File: config.mk
export PLATFORM = ihp-sg13g2
export DESIGN_NAME = rnd_arbiter
export DESIGN_NICKNAME = d
export VERILOG_FILES = /design/src/rtl/rnd_pkg.sv /design/src/rtl/rnd_lfsr_core.sv /design/src/rtl/rnd_arbiter.sv
export SDC_FILE = /design/constraint.sdc
export NUM_CORES = 1
export LEC_CHECK = 0
export ABC_AREA = 1
export BUFFER_PORTS_ARGS = -buffer_cell sg13g2_buf_1
export CAP_MARGIN = 40
export CORE_AREA = 25 25 99 102
export CTS_CLUSTER_SIZE = 5
export DETAILED_ROUTE_END_ITERATION = 16
export DIE_AREA = 0 0 124 127
export PLACE_DENSITY = 0.85
export RECOVER_POWER = 50
export SYNTH_ARGS = -nofsm -noshare
export SYNTH_HDL_FRONTEND = slang
export SYNTH_SLANG_ARGS = --single-unit
File: constraint.sdc
create_clock -name clock -period 0.9 [get_ports clock]
set_input_delay 0.045 -clock clock [delete_from_list [all_inputs] [get_ports clock]]
set_output_delay 0.045 -clock clock [all_outputs]
set_load 0.02 [all_outputs]
File: src/rtl/rnd_pkg.sv
// rtl/rnd_pkg.sv - shared constants and state encoding for the random-number arbiter
package rnd_pkg;

  localparam int RND_WIDTH   = 14;
  localparam int RND_NUM_REQ = 4;
  localparam int SHIFTS      = 14;
  localparam int CNT_W       = 4;

  localparam logic [RND_WIDTH-1:0] DEFAULT_SEED = 14'h3FFF;
  localparam logic [RND_WIDTH-1:0] ZERO_SUB     = 14'h0001;

  typedef enum logic [1:0] {
    IDLE    = 2'd0,
    SHIFT   = 2'd1,
    DELIVER = 2'd2
  } state_e;

  // Index width that stays legal for a single requester.
  function automatic int idx_width(input int n);
    return (n > 1) ? $clog2(n) : 1;
  endfunction

endpackage

File: src/rtl/rnd_lfsr_core.sv
// rtl/rnd_lfsr_core.sv - Fibonacci LFSR with seed load and all-zero seed substitution
module rnd_lfsr_core
  import rnd_pkg::*;
#(
  parameter int WIDTH = RND_WIDTH
) (
  input  logic             clock,
  input  logic             reset,
  input  logic             step,
  input  logic             load,
  input  logic [WIDTH-1:0] seed,
  output logic [WIDTH-1:0] value
);

  logic [WIDTH-1:0] lfsr_q;
  logic [WIDTH-1:0] lfsr_d;

  // Load wins over step; an all-zero seed would lock the register up.
  always_comb begin
    lfsr_d = lfsr_q;
    if (load) begin
      lfsr_d = (seed == '0) ? WIDTH'(ZERO_SUB) : seed;
    end else if (step) begin
      lfsr_d = {lfsr_q[WIDTH-2:0], lfsr_q[13] ^ lfsr_q[4] ^ lfsr_q[2] ^ lfsr_q[0]};
    end
  end

  always_ff @(posedge clock or negedge reset) begin
    if (!reset) begin
      lfsr_q <= WIDTH'(DEFAULT_SEED);
    end else begin
      lfsr_q <= lfsr_d;
    end
  end

  assign value = lfsr_q;

endmodule

File: src/rtl/rnd_arbiter.sv
// rtl/rnd_arbiter.sv - round-robin arbiter handing out one 14-step LFSR word per grant
module rnd_arbiter
  import rnd_pkg::*;
#(
  parameter int NUM_REQ = RND_NUM_REQ,
  parameter int WIDTH   = RND_WIDTH
) (
  input  logic               clock,
  input  logic               reset,
  input  logic [NUM_REQ-1:0] req,
  input  logic [WIDTH-1:0]   seed,
  input  logic               seed_load,
  output logic [NUM_REQ-1:0] rsp_valid,
  output logic [WIDTH-1:0]   rsp_data,
  output logic               busy
);

  localparam int IDX_W = idx_width(NUM_REQ);

  state_e           state_q, state_d;
  logic [CNT_W-1:0] cnt_q, cnt_d;
  logic [IDX_W-1:0] winner_q, winner_d;
  logic [IDX_W-1:0] ptr_q, ptr_d;
  logic [IDX_W-1:0] pick;
  logic [IDX_W-1:0] ptr_next;
  logic [IDX_W:0]   sum;
  logic             lfsr_step;
  logic             lfsr_load;
  logic [WIDTH-1:0] lfsr_value;

  rnd_lfsr_core #(.WIDTH(WIDTH)) u_core (
    .clock (clock),
    .reset (reset),
    .step  (lfsr_step),
    .load  (lfsr_load),
    .seed  (seed),
    .value (lfsr_value)
  );

  // Scan from the lowest priority offset down so the nearest requester to ptr wins.
  always_comb begin
    sum  = '0;
    pick = ptr_q;
    for (int i = NUM_REQ - 1; i >= 0; i--) begin
      sum = {1'b0, ptr_q} + (IDX_W+1)'(i);
      if (sum >= (IDX_W+1)'(NUM_REQ)) begin
        sum = sum - (IDX_W+1)'(NUM_REQ);
      end
      if (req[sum[IDX_W-1:0]]) begin
        pick = sum[IDX_W-1:0];
      end
    end
  end

  always_comb begin
    ptr_next = winner_q + IDX_W'(1);
    if (winner_q == IDX_W'(NUM_REQ - 1)) begin
      ptr_next = '0;
    end
  end

  always_comb begin
    state_d   = state_q;
    cnt_d     = cnt_q;
    winner_d  = winner_q;
    ptr_d     = ptr_q;
    lfsr_step = 1'b0;
    lfsr_load = 1'b0;
    case (state_q)
      IDLE: begin
        if (seed_load) begin
          lfsr_load = 1'b1;
        end else if (|req) begin
          winner_d = pick;
          cnt_d    = '0;
          state_d  = SHIFT;
        end
      end
      SHIFT: begin
        lfsr_step = 1'b1;
        if (cnt_q == CNT_W'(SHIFTS - 1)) begin
          state_d = DELIVER;
        end else begin
          cnt_d = cnt_q + CNT_W'(1);
        end
      end
      DELIVER: begin
        ptr_d   = ptr_next;
        state_d = IDLE;
      end
      default: begin
        state_d = IDLE;
      end
    endcase
  end

  always_ff @(posedge clock or negedge reset) begin
    if (!reset) begin
      state_q  <= IDLE;
      cnt_q    <= '0;
      winner_q <= '0;
      ptr_q    <= '0;
    end else begin
      state_q  <= state_d;
      cnt_q    <= cnt_d;
      winner_q <= winner_d;
      ptr_q    <= ptr_d;
    end
  end

  // Outputs decode straight from state so a reset clears them without waiting for a clock.
  always_comb begin
    rsp_valid = '0;
    rsp_data  = '0;
    busy      = (state_q != IDLE);
    if (state_q == DELIVER) begin
      rsp_valid = NUM_REQ'(1) << winner_q;
      rsp_data  = lfsr_value;
    end
  end

endmodule
==> results.md <==
* Maxcap violations at 0
* Hold Crit Class: input pin to register
* Logic pwr share at 34.3%
* Clock Power Share at 9.8%
* Leak pwr at 135 nW
* Core area at 5270 µm²
* TritonRoute pass-1 iters at 4
* Grt total ovfl at 0
* Pin count of the biggest net entering global routing at 9
* Vias in the first global route at 1444
* Peak supply drop at 10.2 mV
* Nets at 298
* Total number of vias at 1488
* CP endpoint kind: primary output
* HPWL Detailed at 4.40 mm
* DIE WIDTH at 124 µm
* Vias per cell at 5.41
* Tcrit/Tclk final at 103%
* FMAX at 1.08 GHz
* Cell variety after synth at 25
* Synth Cell Area at 2660 µm²
* First-pass GRT wire length at 8.65 mm
* Die Span Y at 127 µm
* RePlAce Congestion at 0.495
* Final worst slack at -0.0285 ns
* Cell Int Power at 2.97 mW
* Final Cell Area at 3480 µm²
* DIE AREA at 15700 µm²
* Metal3 wire length at 2.10 mm
* Slew HR at 91.0%
* Slowest cell on the critical path: dfrbpq_2
* Cells along the critical path: inv_2 > nor2_2 > inv_4 > buf_16 > nor2_2 > buf_2
* Crit-path max FO at 8
* Pwr dens at 1230 nW/µm²
* Antenna violations before repair at 0
* Fin. Hold Viols at 0
* Iter 0 DRT Violations at 79
* # DRC at 0
* Synth Net Count at 220
* DRT Metal2 WL at 3.28 mm
* Fin cells at 275
* Routed length on Metal4 at 189 µm
* # clock sinks at 24
* Largest delay share family, worst path: buffers and inverters
* Setup crit start kind: register
* Metal2 GRT Util at 13.1%
* Dpl cell area at 3070 µm²
* Crit path kind: register to primary output
* WP data arrival at 0.88 ns
* Switching pwr at 1.29 mW
* Routing usage on Metal3 at 6.80%
* Worst path most repeated cell: nor2_2
* Starting Density at 50.5%
* Top_reg_cell synth: dfrbpq_1
* Maximum clock insertion buffer count at 2
* Hold buffers post-CTS at 0
* Worst Hold Path Cells at 4
* Pwr Total at 4.26 mW
* Clk pin slew, worst setup/hold paths at 0.04 ns
* Max-fanout violation count at 0
* WP depth at 6
* Filler Cell Count at 276
* Post-route ant nets at 0
* Global Route Metal4 Usage at 0.149%
* Ratio of cells with drive above 1 in the final layout at 28.0%
* Number of buffers and inverters on the critical path at 4
* Yosys top cell area share at 44.1%
* Syn-to-layout area delta at 30.7%
* Worst-Skew Late Latency at 0.19 ns
* # setup viols final at 16
* Worst-margin pin slew at 0.227 ns
* Synthesized instance count at 199
* Minimum clock period at 0.928 ns
* Placed insts at 253
* Post-synthesis register bit count at 24
* Run status: finished with violations
* Fin Setup TNS at -0.318 ns
* Clk_skew at 0.00145 ns
* CTS tree: done
* Ports at 40
* Port buffer count at 39
* Violated checks: negative setup slack
* Root Buffer: buf_4
* Final wirelength at 5.58 mm
* Cell row count at 19
* Switching Share at 30.3%
* Hold Slack at 0.0863 ns
* Most crowded layer after global routing: Metal2
* Worst R2R Path Depth at 6
* Synth area leaders: dfrbpq_1 (44%), nor2_1 (7.9%), inv_1 (7.8%)
* WP data required at 0.85 ns
* Post-Syn Area per Cell at 13.4 µm²
* Crit-path max cell delay at 0.20 ns
* Overall Global Routing Usage at 4.79%
* WL/cell at 20.3 µm
* Seq/Total Area, Yosys at 44.1%
* Reg power frac at 56.0%
* TritonCTS buffer count at 5
* YS warnings at 1
* Final Max Tran Viols at 0
* H-tree depth at 2
* Reg-to-reg slack, setup at 0 ns
* Ant diodes at 0
* Leading area contributor after synthesis: dfrbpq_1
* Tapcells at 0
* RSZ-0062 raised after global routing: yes
-- path summary, 6_finish.rpt --
path,start,end
worst max-delay path,state_q[1],rsp_data[7]
worst min-delay path,seed[0],u_core.value[0]
worst max register to register,state_q[0],u_core.value[5]
worst min register to register,winner_q[0],winner_q[0]
max in group asynchronous,reset,u_core.value[7]
min in group asynchronous,reset,u_core.value[3]
-- logic make-up after synthesis --
logic type      after synthesis  share of synthesized area (%)
simple gates                 81                           25.7
buf+inv                      49                           12.4
xor+xnor                      6                           3.27
flops                        24                           44.1
compound gates               39                           14.5
-- cell type report --
type | count | area, µm² | share of cell area [%]
timing repair buffer | 76 | 706 | 20.3
inverter | 44 | 267 | 7.66
sequential | 24 | 1180 | 33.9
clock buffer | 5 | 72.6 | 2.09
multi-input combinational | 126 | 1260 | 36.1
-- power groups by stage --
| stage | Combinational (mW) | Sequential, mW | Clock [mW] |
|---|---|---|---|
| after floorplan | 1.01 | 2.32 | 0 |
| after global placement | 1.31 | 2.36 | 0 |
| after detailed placement | 1.33 | 2.37 | 0 |
| after CTS | 1.38 | 2.36 | 0.428 |
| after global routing | 1.64 | 2.43 | 0.464 |
| final | 1.46 | 2.39 | 0.417 |
-- sequential cells by signal, indices dropped and copies added, names as in the netlist --
name	count
u_core.value	14
cnt_q	4
ptr_q	2
state_q	2
winner_q	2
-- placed cells by master, fill, tap and decap left out, types with 3 or more instances in the layout --
cell type,instances
buf_4,5
nor2_1,10
a21oi_1,4
nor3_2,3
inv_1,37
o21ai_1,20
nand2_1,18
inv_2,5
buf_8,5
nand3_1,8
dfrbpq_1,22
buf_1,51
nor2_2,22
buf_2,19
a22oi_1,13
nand2_2,11
xnor2_1,5
-- cell usage after synthesis (4+ instances only) --
library cell  number
nor2_1            29
inv_2              5
dfrbpq_1          24
o21ai_1           20
inv_1             38
a21oi_1            4
a22oi_1           13
xnor2_1            5
nand2_2            5
nand3_1            8
nand2_1           24
-- metrics by stage --
stage / utilization (%) / worst slack, ns
4_1_cts: 62.7 / -0.0185
3_3_place_gp: 58.2 / 0.0162
2_1_floorplan: - / 0.0187
5_1_grt: 66.0 / -0.109
3_5_place_dp: 58.2 / -0.0140
6_report: 66.0 / -0.0285
-- what timing repair did --
action / in CTS / in global routing
setup buffers: 12 / 9
pin swaps: 1 / 6
endpoints found under the setup margin: 22 / 38
gates resized for setup: 30 / 26
gates cloned: 0 / 0
-- per-layer routing --
metal	share of wire (%)	up-vias
Metal2	59	641
Metal1	-	807
Metal4	3.4	0
Metal3	38	40
Metal5	0	-
-- worst min-delay path: cells and delay by family --
family | cells | cell delay, ns
buffers and inverters | 1 | 0.05
and+or+nand+nor | 1 | 0.04
AOI/OAI and AO/OA | 2 | 0.11
Power figures use the tool's default switching activity.
